<file path="src/rtl/spmv_pe_mem_port_pkg.sv">
// Shared definitions for the spmv_pe memory port: bus widths, MC rdctl layout,
// request-queue entry layout and the load rdctl builder.
package spmv_pe_mem_port_pkg;

  localparam int ADDR_W        = 48;
  localparam int DATA_W        = 64;
  localparam int RDCTL_W       = 32;
  localparam int MEM_TAG_W     = 3;
  localparam int RDCTL_TAG_LSB = 0;

  typedef struct packed {
    logic              ld;
    logic              st;
    logic [ADDR_W-1:0] addr;
    logic [DATA_W-1:0] d;
  } req_ent_t;

  localparam int ENT_D_LSB    = 0;
  localparam int ENT_ADDR_LSB = DATA_W;
  localparam int ENT_ST_BIT   = DATA_W + ADDR_W;
  localparam int ENT_LD_BIT   = DATA_W + ADDR_W + 1;

  // Loads carry only the tag to the MC; upper rdctl bits are forced to zero.
  function automatic logic [DATA_W-1:0] ld_rdctl(input logic [DATA_W-1:0] d_or_tag,
                                                 input int tag_w);
    logic [DATA_W-1:0] r;
    r = '0;
    for (int i = 0; i < DATA_W; i++) begin
      if (i < tag_w) r[i] = d_or_tag[i];
    end
    return r;
  endfunction

endpackage

</file>
<file path="src/rtl/spmv_pe_mem_port_rsp_fifo.sv">
// Synchronous response FIFO with occupancy count; the caller guarantees it never
// writes when full or reads when empty.
module spmv_rsp_fifo #(
  parameter int DEPTH = 16,
  parameter int W     = 67
) (
  input  logic                     clk,
  input  logic                     rst,
  input  logic                     wr_en,
  input  logic [W-1:0]             wr_data,
  input  logic                     rd_en,
  output logic [W-1:0]             rd_data,
  output logic [$clog2(DEPTH):0]   count
);

  localparam int AW = $clog2(DEPTH);
  localparam logic [AW-1:0] PTR_ONE = 1;
  localparam logic [AW:0]   CNT_ONE = 1;

  logic [AW-1:0] wr_ptr_q, wr_ptr_d, rd_ptr_q, rd_ptr_d;
  logic [AW:0]   cnt_q, cnt_d;
  logic [W-1:0]  mem_q [DEPTH];

  always_comb begin
    wr_ptr_d = wr_ptr_q;
    rd_ptr_d = rd_ptr_q;
    cnt_d    = cnt_q;
    if (wr_en) wr_ptr_d = wr_ptr_q + PTR_ONE;
    if (rd_en) rd_ptr_d = rd_ptr_q + PTR_ONE;
    if (wr_en && !rd_en)      cnt_d = cnt_q + CNT_ONE;
    else if (!wr_en && rd_en) cnt_d = cnt_q - CNT_ONE;
  end

  always_ff @(posedge clk or posedge rst) begin
    if (rst) begin
      wr_ptr_q <= '0;
      rd_ptr_q <= '0;
      cnt_q    <= '0;
    end else begin
      wr_ptr_q <= wr_ptr_d;
      rd_ptr_q <= rd_ptr_d;
      cnt_q    <= cnt_d;
    end
  end

  // Storage is data only; occupancy alone decides validity.
  always_ff @(posedge clk) begin
    if (wr_en) mem_q[wr_ptr_q] <= wr_data;
  end

  assign rd_data = mem_q[rd_ptr_q];
  assign count   = cnt_q;

endmodule

</file>
<file path="src/rtl/spmv_pe_mem_port.sv">
// spmv_pe memory port: 2-entry request queue to the MC, credit-bounded load responses.
// Optional define SPMV_MEM_ADDR_CHECK_EN flags misaligned request addresses in err.
module spmv_pe_mem_port
  import spmv_pe_mem_port_pkg::*;
#(
  parameter int RSP_DEPTH = 16,
  parameter int TAG_W     = MEM_TAG_W
) (
  input  logic               clk,
  input  logic               rst,
  input  logic               req_mem_ld,
  input  logic               req_mem_st,
  input  logic [ADDR_W-1:0]  req_mem_addr,
  input  logic [DATA_W-1:0]  req_mem_d_or_tag,
  output logic               req_mem_stall,
  output logic               rsp_mem_push,
  output logic [TAG_W-1:0]   rsp_mem_tag,
  output logic [DATA_W-1:0]  rsp_mem_q,
  input  logic               rsp_mem_stall,
  output logic               mc_req_ld,
  output logic               mc_req_st,
  output logic [ADDR_W-1:0]  mc_req_vadr,
  output logic [DATA_W-1:0]  mc_req_wrd_rdctl,
  input  logic               mc_req_stall,
  input  logic               mc_rsp_push,
  input  logic [RDCTL_W-1:0] mc_rsp_rdctl,
  input  logic [DATA_W-1:0]  mc_rsp_data,
  output logic               mc_rsp_stall,
  input  logic               mc_wr_cmp,
  output logic               mem_idle,
  output logic               err
);

  localparam int CW = $clog2(RSP_DEPTH) + 1;
  localparam int FW = TAG_W + DATA_W;
  localparam logic [CW-1:0] C_ONE   = 1;
  localparam logic [CW-1:0] C_DEPTH = CW'(RSP_DEPTH);

  req_ent_t          ent_q [2], ent_d [2];
  req_ent_t          head, new_ent;
  logic [1:0]        cnt_q, cnt_d;
  logic [CW-1:0]     used_q, used_d, infl_q, infl_d, fifo_cnt;
  logic [15:0]       pst_q, pst_d;
  logic              stall_q, stall_d, err_q, err_d, push_q, push_d;
  logic [TAG_W-1:0]  tag_q, tag_d;
  logic [DATA_W-1:0] q_q, q_d;
  logic [FW-1:0]     fifo_rdata;
  logic              req_v, q_pop, q_push, wr_idx, issue_ld, issue_st, credit_ok;
  logic              fifo_rd, fifo_wr, rsp_ok, cmp_ok, pst_sat, misalign;
  logic              unused_rdctl;

  assign unused_rdctl = ^mc_rsp_rdctl[RDCTL_W-1:TAG_W];

`ifdef SPMV_MEM_ADDR_CHECK_EN
  assign misalign = (req_mem_ld | req_mem_st) & (req_mem_addr[2:0] != 3'b000);
`else
  assign misalign = 1'b0;
`endif

  always_comb begin
    req_v     = req_mem_ld | req_mem_st;
    head      = ent_q[0];
    q_pop     = (cnt_q != 2'd0) && !mc_req_stall;
    issue_ld  = q_pop & head.ld;
    issue_st  = q_pop & head.st;
    fifo_rd   = (fifo_cnt != '0) && !rsp_mem_stall;
    // A load needs a free credit; a same-cycle PE pop frees one.
    credit_ok = !req_mem_ld || (used_q != C_DEPTH) || fifo_rd;
    q_push    = req_v && ((cnt_q != 2'd2) || q_pop) && credit_ok;
    rsp_ok    = mc_rsp_push && (infl_q != '0);
    fifo_wr   = rsp_ok && ((fifo_cnt != C_DEPTH) || fifo_rd);
    cmp_ok    = mc_wr_cmp && (pst_q != '0);

    new_ent.ld   = req_mem_ld;
    new_ent.st   = req_mem_st & ~req_mem_ld;
    new_ent.addr = req_mem_addr;
    new_ent.d    = req_mem_ld ? ld_rdctl(req_mem_d_or_tag, TAG_W) : req_mem_d_or_tag;

    ent_d = ent_q;
    if (q_pop) begin
      ent_d[0] = ent_q[1];
      ent_d[1] = '0;
    end
    wr_idx = !((cnt_q == 2'd0) || ((cnt_q == 2'd1) && q_pop));
    if (q_push) ent_d[wr_idx] = new_ent;

    cnt_d = cnt_q;
    if (q_push && !q_pop)      cnt_d = cnt_q + 2'd1;
    else if (!q_push && q_pop) cnt_d = cnt_q - 2'd1;

    used_d = used_q;
    if (q_push && req_mem_ld && !fifo_rd)       used_d = used_q + C_ONE;
    else if (!(q_push && req_mem_ld) && fifo_rd) used_d = used_q - C_ONE;

    infl_d = infl_q;
    if (issue_ld && !rsp_ok)      infl_d = infl_q + C_ONE;
    else if (!issue_ld && rsp_ok) infl_d = infl_q - C_ONE;

    pst_sat = 1'b0;
    pst_d   = pst_q;
    if (issue_st && !cmp_ok) begin
      if (pst_q == '1) pst_sat = 1'b1;
      else             pst_d   = pst_q + 16'd1;
    end else if (!issue_st && cmp_ok) begin
      pst_d = pst_q - 16'd1;
    end

    stall_d = ((cnt_d != 2'd0) && mc_req_stall) || (cnt_d == 2'd2) ||
              (used_d > C_DEPTH - 2 * C_ONE);
    err_d   = err_q | (req_v & ~q_push) | (mc_rsp_push & ~rsp_ok) | (mc_wr_cmp & ~cmp_ok) |
              pst_sat | (rsp_ok & ~fifo_wr) | misalign;

    push_d = fifo_rd;
    tag_d  = fifo_rd ? fifo_rdata[FW-1:DATA_W] : tag_q;
    q_d    = fifo_rd ? fifo_rdata[DATA_W-1:0]  : q_q;
  end

  always_ff @(posedge clk or posedge rst) begin
    if (rst) begin
      ent_q[0] <= '0;
      ent_q[1] <= '0;
      cnt_q    <= '0;
      used_q   <= '0;
      infl_q   <= '0;
      pst_q    <= '0;
      stall_q  <= 1'b0;
      err_q    <= 1'b0;
      push_q   <= 1'b0;
      tag_q    <= '0;
      q_q      <= '0;
    end else begin
      ent_q    <= ent_d;
      cnt_q    <= cnt_d;
      used_q   <= used_d;
      infl_q   <= infl_d;
      pst_q    <= pst_d;
      stall_q  <= stall_d;
      err_q    <= err_d;
      push_q   <= push_d;
      tag_q    <= tag_d;
      q_q      <= q_d;
    end
  end

  spmv_rsp_fifo #(.DEPTH(RSP_DEPTH), .W(FW)) u_rsp_fifo (
    .clk     (clk),
    .rst     (rst),
    .wr_en   (fifo_wr),
    .wr_data ({mc_rsp_rdctl[RDCTL_TAG_LSB +: TAG_W], mc_rsp_data}),
    .rd_en   (fifo_rd),
    .rd_data (fifo_rdata),
    .count   (fifo_cnt)
  );

  assign req_mem_stall    = stall_q;
  assign rsp_mem_push     = push_q;
  assign rsp_mem_tag      = tag_q;
  assign rsp_mem_q        = q_q;
  assign mc_req_ld        = (cnt_q != 2'd0) & head.ld;
  assign mc_req_st        = (cnt_q != 2'd0) & head.st;
  assign mc_req_vadr      = head.addr;
  assign mc_req_wrd_rdctl = head.d;
  assign mc_rsp_stall     = 1'b0;
  assign err              = err_q;
  assign mem_idle         = (cnt_q == 2'd0) && (infl_q == '0) && (fifo_cnt == '0) &&
                            (pst_q == '0) && !push_q;

endmodule

</file>
<file path="config.mk">
export PLATFORM = ihp-sg13g2
export DESIGN_NAME = spmv_pe_mem_port
export DESIGN_NICKNAME = d
export VERILOG_FILES = /design/src/rtl/spmv_pe_mem_port_pkg.sv /design/src/rtl/spmv_pe_mem_port_rsp_fifo.sv /design/src/rtl/spmv_pe_mem_port.sv
export SDC_FILE = /design/constraint.sdc
export NUM_CORES = 2
export LEC_CHECK = 0
export BUFFER_PORTS_ARGS = -buffer_cell sg13g2_buf_2
export CORE_UTILIZATION = 40
export DETAILED_ROUTE_END_ITERATION = 12
export HOLD_SLACK_MARGIN = 0.05
export SLEW_MARGIN = 5
export SYNTH_ARGS = -nofsm -noshare
export SYNTH_HDL_FRONTEND = slang
export SYNTH_SLANG_ARGS = --single-unit
export TNS_END_PERCENT = 100
</file>
<file path="constraint.sdc">
create_clock -name clk -period 8.3 [get_ports clk]
set_input_delay 0.415 -clock clk [delete_from_list [all_inputs] [get_ports clk]]
set_output_delay 0.415 -clock clk [all_outputs]
set_load 0.02 [all_outputs]
</file>
<file path="ihp-sg13g2_excerpts/config.mk">
# Excerpt of ihp-sg13g2/config.mk
# A value set with ?= is a default, which the design's own settings replace.
export DONT_USE_CELLS += \
sg13g2_lgcp_1 \
sg13g2_sighold \
sg13g2_slgcp_1 \
sg13g2_dfrbp_2
export MIN_ROUTING_LAYER    ?= Metal2
export MAX_ROUTING_LAYER    ?= Metal5
</file>
<file path="ihp-sg13g2_excerpts/tech.lef">
# Excerpt of ihp-sg13g2/lef/sg13g2_tech.lef
LAYER Metal1
  TYPE ROUTING ;
  DIRECTION HORIZONTAL ;
  PITCH 0.42 ;
  WIDTH 0.16 ;
END Metal1
LAYER Metal2
  TYPE ROUTING ;
  DIRECTION VERTICAL ;
  PITCH 0.48 ;
  WIDTH 0.20 ;
END Metal2
LAYER Metal3
  TYPE ROUTING ;
  DIRECTION HORIZONTAL ;
  PITCH 0.42 ;
  WIDTH 0.20 ;
END Metal3
LAYER Metal4
  TYPE ROUTING ;
  DIRECTION VERTICAL ;
  PITCH 0.48 ;
  WIDTH 0.20 ;
END Metal4
LAYER Metal5
  TYPE ROUTING ;
  DIRECTION HORIZONTAL ;
  PITCH 0.42 ;
  WIDTH 0.20 ;
END Metal5
# Excerpt of ihp-sg13g2/lef/sg13g2_stdcell.lef
SITE CoreSite
  CLASS CORE ;
  SIZE 0.48 BY 3.78 ;
END CoreSite
</file>
<file path="ihp-sg13g2_excerpts/setRC.tcl">
# Excerpt of ihp-sg13g2/setRC.tcl
# Resistance in kohm and capacitance in pF, per um of wire. Final timing uses extracted values instead.
set_layer_rc -layer Metal2 -resistance 2.53519E-03 -capacitance 1.69121E-04
set_layer_rc -layer Metal3 -resistance 1.54329E-03 -capacitance 1.82832E-04
set_layer_rc -layer Metal4 -resistance 6.31424E-04 -capacitance 1.66454E-04
set_layer_rc -layer Metal5 -resistance 6.84051E-04 -capacitance 8.57431E-05
set_wire_rc -signal -resistance 2.07259E-03 -capacitance 1.73072E-04
set_wire_rc -clock -resistance 2.48603E-03 -capacitance 1.44812E-04
</file>
<file path="ihp-sg13g2_excerpts/cells.lib">
/* Parts of the Liberty data used for synthesis and timing (excerpt, values as in the source).
   Cells: for some kinds of gate, the type with the most total area after synthesis. It also covers
   part of the worst setup path after layout. Some of that path's arcs have their delay table, with
   only the index points near the path's slews and loads. Where several tables fit an arc's edges,
   the slowest sets its delay; tables that set no delay on this path are left out. Everything else
   is left out. */
/* ihp-sg13g2/lib/sg13g2_stdcell_typ_1p20V_25C.lib */
library (sg13g2_stdcell_typ_1p20V_25C) {
  delay_model : table_lookup;
  capacitive_load_unit (1,pf);
  leakage_power_unit : "1pW";
  time_unit : "1ns";
  voltage_unit : "1V";
  nom_temperature : 25;
  nom_voltage : 1.2;
  operating_conditions (sg13g2_stdcell_typ_1p20V_25C) {
    process : 1;
    temperature : 25;
    voltage : 1.2;
  }
  lu_table_template (TIMING_DELAY_7x7ds1) {
    variable_1 : input_net_transition;
    variable_2 : total_output_net_capacitance;
  }
  cell (sg13g2_a21oi_1) {
    area : 9.072;
    cell_leakage_power : 114.477;
    pin (Y) {
      direction : "output";
      function : "!((A1*A2)+B1)";
    }
    pin (A1) {
      direction : "input";
      capacitance : 0.00301392;
      rise_capacitance : 0.00298592;
      fall_capacitance : 0.00304192;
    }
    pin (A2) {
      direction : "input";
      capacitance : 0.00304949;
      rise_capacitance : 0.00309582;
      fall_capacitance : 0.00300316;
    }
    pin (B1) {
      direction : "input";
      capacitance : 0.00287829;
      rise_capacitance : 0.0029488;
      fall_capacitance : 0.00280779;
    }
  }
  cell (sg13g2_buf_1) {
    area : 7.2576;
    pin (X) {
      direction : "output";
      function : "A";
      timing () {
        related_pin : "A";
        timing_sense : positive_unate;
        timing_type : combinational;
        cell_rise (TIMING_DELAY_7x7ds1) {
          index_1 ("0.0966, 0.174, 0.3294, 0.6408, 1.263");
          index_2 ("0.039, 0.0648, 0.108");
          values ( \
            "0.192875, 0.26469, 0.385024", \
            "0.214343, 0.286279, 0.406452", \
            "0.246186, 0.317797, 0.437829", \
            "0.292117, 0.363637, 0.483223", \
            "0.358203, 0.429152, 0.5489" \
          );
        }
      }
    }
    pin (A) {
      direction : "input";
      capacitance : 0.00226339;
      rise_capacitance : 0.00229273;
      fall_capacitance : 0.00223405;
    }
  }
  cell (sg13g2_buf_8) {
    area : 23.5872;
    cell_leakage_power : 692.69;
    pin (X) {
      direction : "output";
      function : "A";
    }
    pin (A) {
      direction : "input";
      capacitance : 0.00856578;
      rise_capacitance : 0.00870885;
      fall_capacitance : 0.00842272;
    }
  }
  cell (sg13g2_dfrbpq_1) {
    area : 48.9888;
    cell_leakage_power : 510.516;
    pin (Q) {
      direction : "output";
      function : "IQ";
      timing () {
        related_pin : "CLK";
        timing_sense : non_unate;
        timing_type : rising_edge;
        cell_rise (TIMING_DELAY_7x7ds1) {
          index_1 ("0.0186, 0.0966");
          index_2 ("0.0234, 0.039, 0.0648");
          values ( \
            "0.221556, 0.264872, 0.336742", \
            "0.259702, 0.303134, 0.374646" \
          );
        }
      }
    }
    pin (CLK) {
      direction : "input";
      capacitance : 0.00276968;
      rise_capacitance : 0.00296935;
      fall_capacitance : 0.00253673;
    }
    pin (D) {
      direction : "input";
      capacitance : 0.00141962;
      rise_capacitance : 0.00140953;
      fall_capacitance : 0.00142972;
    }
    pin (RESET_B) {
      direction : "input";
      capacitance : 0.00508666;
      rise_capacitance : 0.00509659;
      fall_capacitance : 0.00507838;
    }
    ff (IQ,IQN) {
      clear : "RESET_B'";
      clocked_on : "CLK";
      next_state : "D";
    }
  }
  cell (sg13g2_mux2_1) {
    area : 18.144;
    cell_leakage_power : 246.339;
    pin (X) {
      direction : "output";
      function : "(!S*A0)+(S*A1)";
      timing () {
        related_pin : "A1";
        timing_sense : positive_unate;
        timing_type : combinational;
        cell_fall (TIMING_DELAY_7x7ds1) {
          index_1 ("0.0186, 0.0966");
          index_2 ("0.001, 0.0234");
          values ( \
            "0.0969935, 0.171768", \
            "0.128675, 0.204437" \
          );
        }
      }
    }
    pin (A0) {
      direction : "input";
      capacitance : 0.00278055;
      rise_capacitance : 0.00282301;
      fall_capacitance : 0.00273808;
    }
    pin (A1) {
      direction : "input";
      capacitance : 0.00288461;
      rise_capacitance : 0.0029269;
      fall_capacitance : 0.00284232;
    }
    pin (S) {
      direction : "input";
      capacitance : 0.00505031;
      rise_capacitance : 0.00509659;
      fall_capacitance : 0.00500403;
    }
  }
  cell (sg13g2_mux4_1) {
    area : 38.1024;
    pin (X) {
      direction : "output";
      function : "(A0*(!S0*!S1))+(A1*(S0*!S1))+(A2*(!S0*S1))+(A3*(S0*S1))";
      timing () {
        related_pin : "A0";
        timing_sense : positive_unate;
        timing_type : combinational;
        cell_fall (TIMING_DELAY_7x7ds1) {
          index_1 ("0.0186, 0.0966, 0.174");
          index_2 ("0.001, 0.0234, 0.039");
          values ( \
            "0.160107, 0.239196, 0.27888", \
            "0.191998, 0.271473, 0.310727", \
            "0.216852, 0.296916, 0.336302" \
          );
        }
      }
      timing () {
        related_pin : "S0";
        timing_sense : negative_unate;
        timing_type : combinational;
        when : "(A2 * !A3 * S1)";
        cell_fall (TIMING_DELAY_7x7ds1) {
          index_1 ("0.174, 0.3294, 0.6408");
          index_2 ("0.001, 0.0234");
          values ( \
            "0.259685, 0.3404", \
            "0.296848, 0.377372", \
            "0.352369, 0.433161" \
          );
        }
      }
    }
    pin (A0) {
      direction : "input";
      capacitance : 0.0027824;
      rise_capacitance : 0.00282588;
      fall_capacitance : 0.00273892;
    }
    pin (A1) {
      direction : "input";
      capacitance : 0.00275974;
      rise_capacitance : 0.00280055;
      fall_capacitance : 0.00271894;
    }
    pin (A2) {
      direction : "input";
      capacitance : 0.00278105;
      rise_capacitance : 0.0028228;
      fall_capacitance : 0.0027393;
    }
    pin (A3) {
      direction : "input";
      capacitance : 0.00284281;
      rise_capacitance : 0.00288339;
      fall_capacitance : 0.00280222;
    }
    pin (S0) {
      direction : "input";
      capacitance : 0.00824878;
      rise_capacitance : 0.00983066;
      fall_capacitance : 0.0066669;
    }
    pin (S1) {
      direction : "input";
      capacitance : 0.00501805;
      rise_capacitance : 0.0050733;
      fall_capacitance : 0.0049628;
    }
  }
  cell (sg13g2_nand3_1) {
    area : 9.072;
    cell_leakage_power : 87.1848;
    pin (Y) {
      direction : "output";
      function : "!(A*B*C)";
    }
    pin (A) {
      direction : "input";
      capacitance : 0.00287977;
      rise_capacitance : 0.00291574;
      fall_capacitance : 0.0028438;
    }
    pin (B) {
      direction : "input";
      capacitance : 0.00300949;
      rise_capacitance : 0.00311491;
      fall_capacitance : 0.00290407;
    }
    pin (C) {
      direction : "input";
      capacitance : 0.00297917;
      rise_capacitance : 0.00310025;
      fall_capacitance : 0.00285809;
    }
  }
}
</file>
Yosys cells after proc, flatten, opt, wreduce, memory -nomap -nowiden
Memory sizes are Yosys's and may differ from the RTL's. A register that Yosys moved wholly into a read port is not among the register bits.
Cells that the tools add are included.
W data, S select, Z words.
- magnitude comparators: 3
- multiplexer cells: 21
- bitwise gates (word level): 21
- add/sub/neg operators: 12
- eq/ne operators: 7
- reduce and logical (&&, ||, !) cells: 59
- operators with widths (kind ; number):
    $mux W228 ; 2
    $bwmux W228 ; 1
    $demux W114 S1 ; 1
    $mux W114 ; 1
    $mux W64 ; 1
    $mux W16 ; 3
    $mux W5 ; 6
    $logic_and A1 B1 Y1 ; 25
    $add A16 B1 Y16 const B ; 1
    $eq A16 B16 Y1 const B ; 1
    $logic_not A16 Y1 ; 1
    $reduce_bool A16 Y1 ; 1
    $sub A16 B1 Y16 const B ; 1
    $add A5 B1 Y5 const B ; 3
    $sub A5 B1 Y5 const B ; 3
    $logic_not A1 Y1 ; 14
    $logic_not A5 Y1 ; 2
    $ne A5 B5 Y1 const B ; 2
    $reduce_bool A2 Y1 ; 5
    $reduce_bool A5 Y1 ; 2
    $and A1 B1 Y1 ; 9
    $add A4 B1 Y4 const B ; 2
    $logic_or A1 B1 Y1 ; 7
    $or A1 B1 Y1 ; 6
    other kinds (14) ; 23
- register bits after elaboration: 272
- RAM bits: 1072
- logic and storage cells: 142
- bits of input ports: 216
- memories: 1
- output and inout bits: 186
- memories (name ; words ; width ; read ports ; clocked after memory_dff ; write ports ; RTL line ; text):
    u_rsp_fifo.mem_q ; 16 ; 67 ; 1 ; 1 ; 1 ; spmv_pe_mem_port_rsp_fifo.sv:22 ; logic [W-1:0] mem_q [DEPTH];

Depth between registers and ports, before layout
- depth in word-level cells: 13
- gate-level depth with buffers: 12
- mapped depth without buffers: 7

Cells and area by module
A second synthesis with hierarchy kept.
- cells, all modules: 5021
- area total of the unflattened synthesis: 122358.0 um2
- by module, submodules not included (module ; cells an instance ; times used ; area each (um2) ; sequential area each (um2)):
    spmv_rsp_fifo ; 3472 ; 1 ; 93897.5 ; 53152.8
    spmv_pe_mem_port ; 1549 ; 1 ; 28460.6 ; 15970.3

Worst setup path before layout
Ideal clock, no wire load.
- kind: input port to flip-flop
- start point: input rsp_mem_stall
- end point: memory u_rsp_fifo.mem_q[15][36]
- path slack: 6.740 ns
- buffers on the path: 6
- data required time: 8.182 ns
- arrival: 1.442 ns
- library setup time: 0.118 ns
- stages: 11
- cells stage by stage: buf_1 > nand3_1 > nand4_1 > buf_2 > nor2_2 > buf_8 > nand3_1 > buf_8 > buf_16 > buf_16 > mux2_1
- word-level cells in the longest chain between the ends: 6
- RTL lines (item ; RTL line ; text):
    start: declaration ; spmv_pe_mem_port.sv:19 ; input logic rsp_mem_stall,
    $logic_not A1 Y1 ; spmv_pe_mem_port.sv:66 ; fifo_rd = (fifo_cnt != '0) && !rsp_mem_stall;
    $logic_and A1 B1 Y1 ; spmv_pe_mem_port.sv:66 ;
    $logic_or A1 B1 Y1 ; spmv_pe_mem_port.sv:71 ; fifo_wr = rsp_ok && ((fifo_cnt != C_DEPTH) || fifo_rd);
    $logic_and A1 B1 Y1 ; spmv_pe_mem_port.sv:71 ;
    $mux W1 ; spmv_pe_mem_port_rsp_fifo.sv:48 ; if (wr_en) mem_q[wr_ptr_q] <= wr_data;
    $mux W1 (implied by the code) ; spmv_pe_mem_port_rsp_fifo.sv:48 ;
    end: declaration ; spmv_pe_mem_port_rsp_fifo.sv:22 ;
No other way between the ends.

Cells and area after synthesis, for the excerpt's cell types
- cells by type (cell ; number ; total area (um2)):
    dfrbpq_1 ; 1411 ; 69123.2
    mux2_1 ; 1256 ; 22788.9
    mux4_1 ; 335 ; 12764.3
    buf_8 ; 119 ; 2806.9
    buf_1 ; 383 ; 2779.7
    nand3_1 ; 135 ; 1224.7
    a21oi_1 ; 134 ; 1215.6
    other types (32) ; 671 ; 7097.8
    total ; 4444 ; 119801.1

Slew, load and delay along the final worst setup path
Extracted parasitics: loads include the wires, and delays are computed at the effective capacitance, not at the whole load.
- kind: flip-flop to flip-flop
- launch clock arrival: 0.4302 ns
- arcs (cell ; arc ; transitions ; wire delay to the input (ns) ; input slew (ns) ; load capacitance (pF) ; arc delay (ns)):
    dfrbpq_1 ; CLK to Q ; rise to rise ; 0.0000 ; 0.0231 ; 0.0416 ; 0.2738
    buf_1 ; A to X ; rise to rise ; 0.0006 ; 0.1736 ; 0.0835 ; 0.3365
    buf_1 ; A to X ; rise to rise ; 0.0019 ; 0.3429 ; 0.0574 ; 0.2982
    buf_1 ; A to X ; rise to rise ; 0.0018 ; 0.2386 ; 0.0675 ; 0.3064
    buf_1 ; A to X ; rise to rise ; 0.0011 ; 0.2787 ; 0.0711 ; 0.3235
    buf_1 ; A to X ; rise to rise ; 0.0028 ; 0.2934 ; 0.0952 ; 0.3937
    buf_1 ; A to X ; rise to rise ; 0.0020 ; 0.3901 ; 0.0812 ; 0.3714
    mux4_1 ; S0 to X ; rise to fall ; 0.0011 ; 0.3339 ; 0.0078 ; 0.3220
    mux4_1 ; A0 to X ; fall to fall ; 0.0001 ; 0.0567 ; 0.0083 ; 0.2015
    mux2_1 ; A1 to X ; fall to fall ; 0.0002 ; 0.0607 ; 0.0042 ; 0.1247
- arrival: 3.3933 ns
- data required time: 8.6187 ns
- path slack: 5.2254 ns

==> impl_summary.txt <==
----------------------------------------------------
[Worst setup path]
  Crit path largest cell delay ... 390 ps
  Endpoint type of the worst setup path ... flip-flop
  CP bufs+invs ... 6
  Startpoint type of the worst setup path ... flip-flop
  Family of cells with the greatest summed delay on the critical path ... buffers and inverters
  Worst path cell trace ... buf_1 > buf_1 > buf_1 > buf_1 > buf_1 > buf_1 > mux4_1 > mux4_1 > mux2_1
  Crit Path Category ... reg2reg
  Required arrival time at the worst endpoint ... 8620 ps
  Arrival @ worst endpoint ... 3390 ps
  Critical Path Fanout Max ... 8
  Crit-path slowest cell ... sg13g2_buf_1
  Critical path's most frequent cell ... sg13g2_buf_1

[GRT]
  Global-route wire length before repair ... 321000 µm
  Total global-route track usage ... 0.0806
  Vias in the first global route ... 41263
  Largest net degree at the start of global routing ... 17
  Antenna violations before repair ... 5
  Total grt overflow ... 0

[STA]
  Number of max-slew violations in the final report ... 0
  Final hold slack ... 183 ps
  Setup Skew ... 18.5 ps
  Final period utilization ... 0.370
  Number of max-fanout violations in the final report ... 1
  Sum of negative setup slack ... 0 ps
  Worst slew pin tran ... 816 ps
  RSZ-0062 raised after global routing ... no
  Slew headroom ... 0.675
  Final setup violation count ... 0
  Final worst path period need ... 3070 ps
  Fmax achieved ... 325 MHz
  Hold Fails Final Rpt ... 0

[Logic synthesis]
  Syn Area/Cell ... 27.0 µm²
  Largest family of logic cells by synthesized area ... multiplexers
  Yosys top cell area share ... 0.577
  Simple-gate share of the synthesized area ... 0.0326
  Xor-xnor portion of the synthesized cell area ... 0.00485
  Synthesis-stage register bit count ... 1411
  Post-Syn Instances ... 4444
  Library cell with the largest summed area after synthesis ... sg13g2_dfrbpq_1
  Synth area leaders ... sg13g2_dfrbpq_1 58%, sg13g2_mux2_1 19%, sg13g2_mux4_1 11%
  Dominant register cell in the synthesized netlist ... sg13g2_dfrbpq_1
  Yosys warning total ... 1
  Area fraction in compound gates after synthesis ... 0.0212
  Unique masters post-synth ... 39
  Mux cell area share after synthesis ... 0.297
  Syn Std Cell Area ... 0.120 mm²
  Sequential area share after synthesis ... 0.577

[Finish]
  Commonest non-fill, non-tap cells in the layout ... 1411 x sg13g2_dfrbpq_1, 1256 x sg13g2_mux2_1, 1072 x sg13g2_tiehi
  Share of layout cells above drive strength 1 ... 0.102
  Filler cell count ... 15885
  Most common library cell in the layout ignoring fill and taps ... sg13g2_dfrbpq_1
  Number of nets at the end of the flow ... 6392
  Area overhead of the layout relative to synthesis ... 16.7%

[Place]
  Buffers on Ports ... 371
  Sum of net half-perimeters after detailed placement ... 161000 µm
  RD Place Congestion ... 0.467

[Floorplan]
  Horizontal extent of the die ... 582 µm
  Initial standard-cell utilization of the core ... 0.403
  DIE HEIGHT ... 582 µm
  Standard-cell row count ... 144
  IO Count ... 402
  Taps Inserted ... 0
  Core region area ... 0.298 mm²
  Full die area ... 0.339 mm²

[Power]
  Power after layout ... 28500 µW
  Largest voltage drop on the vdd net ... 3030 µV
  Total power divided by cell area ... 204 mW/mm²
  Leakage ... 11.0 µW

[Clocking]
  Clock latency on the worst-skew pair ... 450 ps
  Max clock buf depth ... 4
  Post-cts repair resize count ... 0
  Maximum level of the CTS H-tree ... 5
  Clock buffer count from CTS ... 226
  Clock tree from TritonCTS ... done
  Root buffer cell ... sg13g2_buf_16
  Clk sink count ... 1411
  Post-CTS Setup Repair Bufs ... 0
  CTS clk-pin slew, worst paths ... 20 ps

[Min path]
  Hold crit path type ... in2reg

[Detailed routing]
  Number of iterations in the first detailed-routing pass ... 5
  Vias per Instance ... 6.02
  DRC ... 0
  DRT iter0 DRCs ... 1305
  Wire per inst ... 35.0 µm
  Via count ... 37262
  Total Wirelength ... 217000 µm
  Count of antenna-violating nets left after detailed routing ... 0

[Status]
  Status ... complete, but fails checks
  Violations in the final reports ... fanout limit

[Run]
  Max-cap violations ... 0

----------------------------------------------------
[metal layers]
metal,vias to the layer above,wire length [µm],part of all wire,GRT usage
Metal3,226,104000,0.48,0.142
Metal4,4,1430,0.0066,0.000472
Metal2,17243,112000,0.52,0.183
Metal5,-,17,0.000078,0
Metal1,19789,-,-,-
[cell type report]
type	count	area (µm²)	share of cell area
diodes	2	10.9	0.0000779
clock buffers	241	10900	0.0782
clock inverters	2	16.3	0.000117
inverters	66	361	0.00258
multi-input cells	2358	42600	0.305
flip-flops and latches	1411	69100	0.495
tie cells	1073	7790	0.0557
repair buffers	1040	8950	0.0640
[kinds of logic after synthesis]
| kind of cell | count (synthesis) |
|---|---|
| muxes | 1591 |
| AOI/OAI and AO/OA | 273 |
| and+or+nand+nor | 454 |
| DFF | 1411 |
| xor gates and xnor gates | 40 |
| other | 2 |
| buffers and inverters | 673 |
[registers in the layout, summed over array words and instances (netlist names)]
name                 flops
u_rsp_fifo.mem_q      1072
ent_q                  116
mc_req_wrd_rdctl        64
rsp_mem_q               64
mc_req_vadr             48
pst_q                   16
infl_q                   5
u_rsp_fifo.count         5
used_q                   5
u_rsp_fifo.rd_ptr_q      4
u_rsp_fifo.wr_ptr_q      4
rsp_mem_tag              3
cnt_q                    2
err                      1
req_mem_stall            1
rsp_mem_push             1
[what timing repair did]
action | 4_1_cts | 5_1_grt
setup endpoints to repair | 0 | 0
hold buffers | 79 | 1
hold endpoints to repair | 135 | 1
[Yosys cell counts, types with 4 or more instances]
| library cell | instances |
|---|---|
| sg13g2_xnor2_1 | 25 |
| sg13g2_inv_1 | 65 |
| sg13g2_nand2_1 | 90 |
| sg13g2_o21ai_1 | 124 |
| sg13g2_nor4_1 | 6 |
| sg13g2_buf_16 | 26 |
| sg13g2_buf_1 | 383 |
| sg13g2_nand2b_1 | 9 |
| sg13g2_nand3_1 | 135 |
| sg13g2_or4_1 | 5 |
| sg13g2_and2_1 | 8 |
| sg13g2_mux2_1 | 1256 |
| sg13g2_or2_1 | 6 |
| sg13g2_nor2_2 | 5 |
| sg13g2_xor2_1 | 15 |
| sg13g2_buf_2 | 35 |
| sg13g2_a22oi_1 | 4 |
| sg13g2_buf_8 | 119 |
| sg13g2_and3_1 | 5 |
| sg13g2_and4_1 | 5 |
| sg13g2_a21oi_1 | 134 |
| sg13g2_nor2_1 | 135 |
| sg13g2_nand4_1 | 12 |
| sg13g2_nand3b_1 | 5 |
| sg13g2_dfrbpq_1 | 1411 |
| sg13g2_nor3_1 | 13 |
| sg13g2_buf_4 | 44 |
| sg13g2_mux4_1 | 335 |
| sg13g2_a21oi_2 | 6 |
| sg13g2_nor2b_1 | 5 |
[worst register-to-register path: cells and delay by family (launching register included)]
kind                   cells  stage delay, ps
multiplexers               3             640
buffers and inverters      6            2040
flip-flops                 1             270
[stage by stage]
stage | cell area [µm²] | utilization | setup slack, ps | std cells
global route | 140000 | 0.470 | 4980 | 6193
global placement | 127000 | 0.428 | 5120 | 5868
floorplan | 128000 | - | 1970 | 5515
finish | 140000 | 0.470 | 5230 | 6193
detailed placement | 127000 | 0.428 | 5110 | 5868
CTS | 140000 | 0.470 | 5110 | 6190
[final timing paths]
path,startpoint,end,slack [ps],depth (start not counted)
setup / recovery,u_rsp_fifo.rd_ptr_q[0],rsp_mem_q[20],5230,9
hold / removal,mc_rsp_data[42],u_rsp_fifo.mem_q[7][42],180,2
hold reg to reg,ent_q[26],ent_q[26],290,2
setup reg to reg,u_rsp_fifo.rd_ptr_q[0],rsp_mem_q[20],5230,9
max in group asynchronous,rst,ent_q[108],6520,7
min in group asynchronous,rst,rsp_mem_q[24],510,2
[where the power goes]
part           internal (µW)  switching, µW
clock                   4220           2100
sequential             13700           1130
combinational           4350           2970
total                  22200           6200
Note: power is estimated with default switching activity, not from simulation.
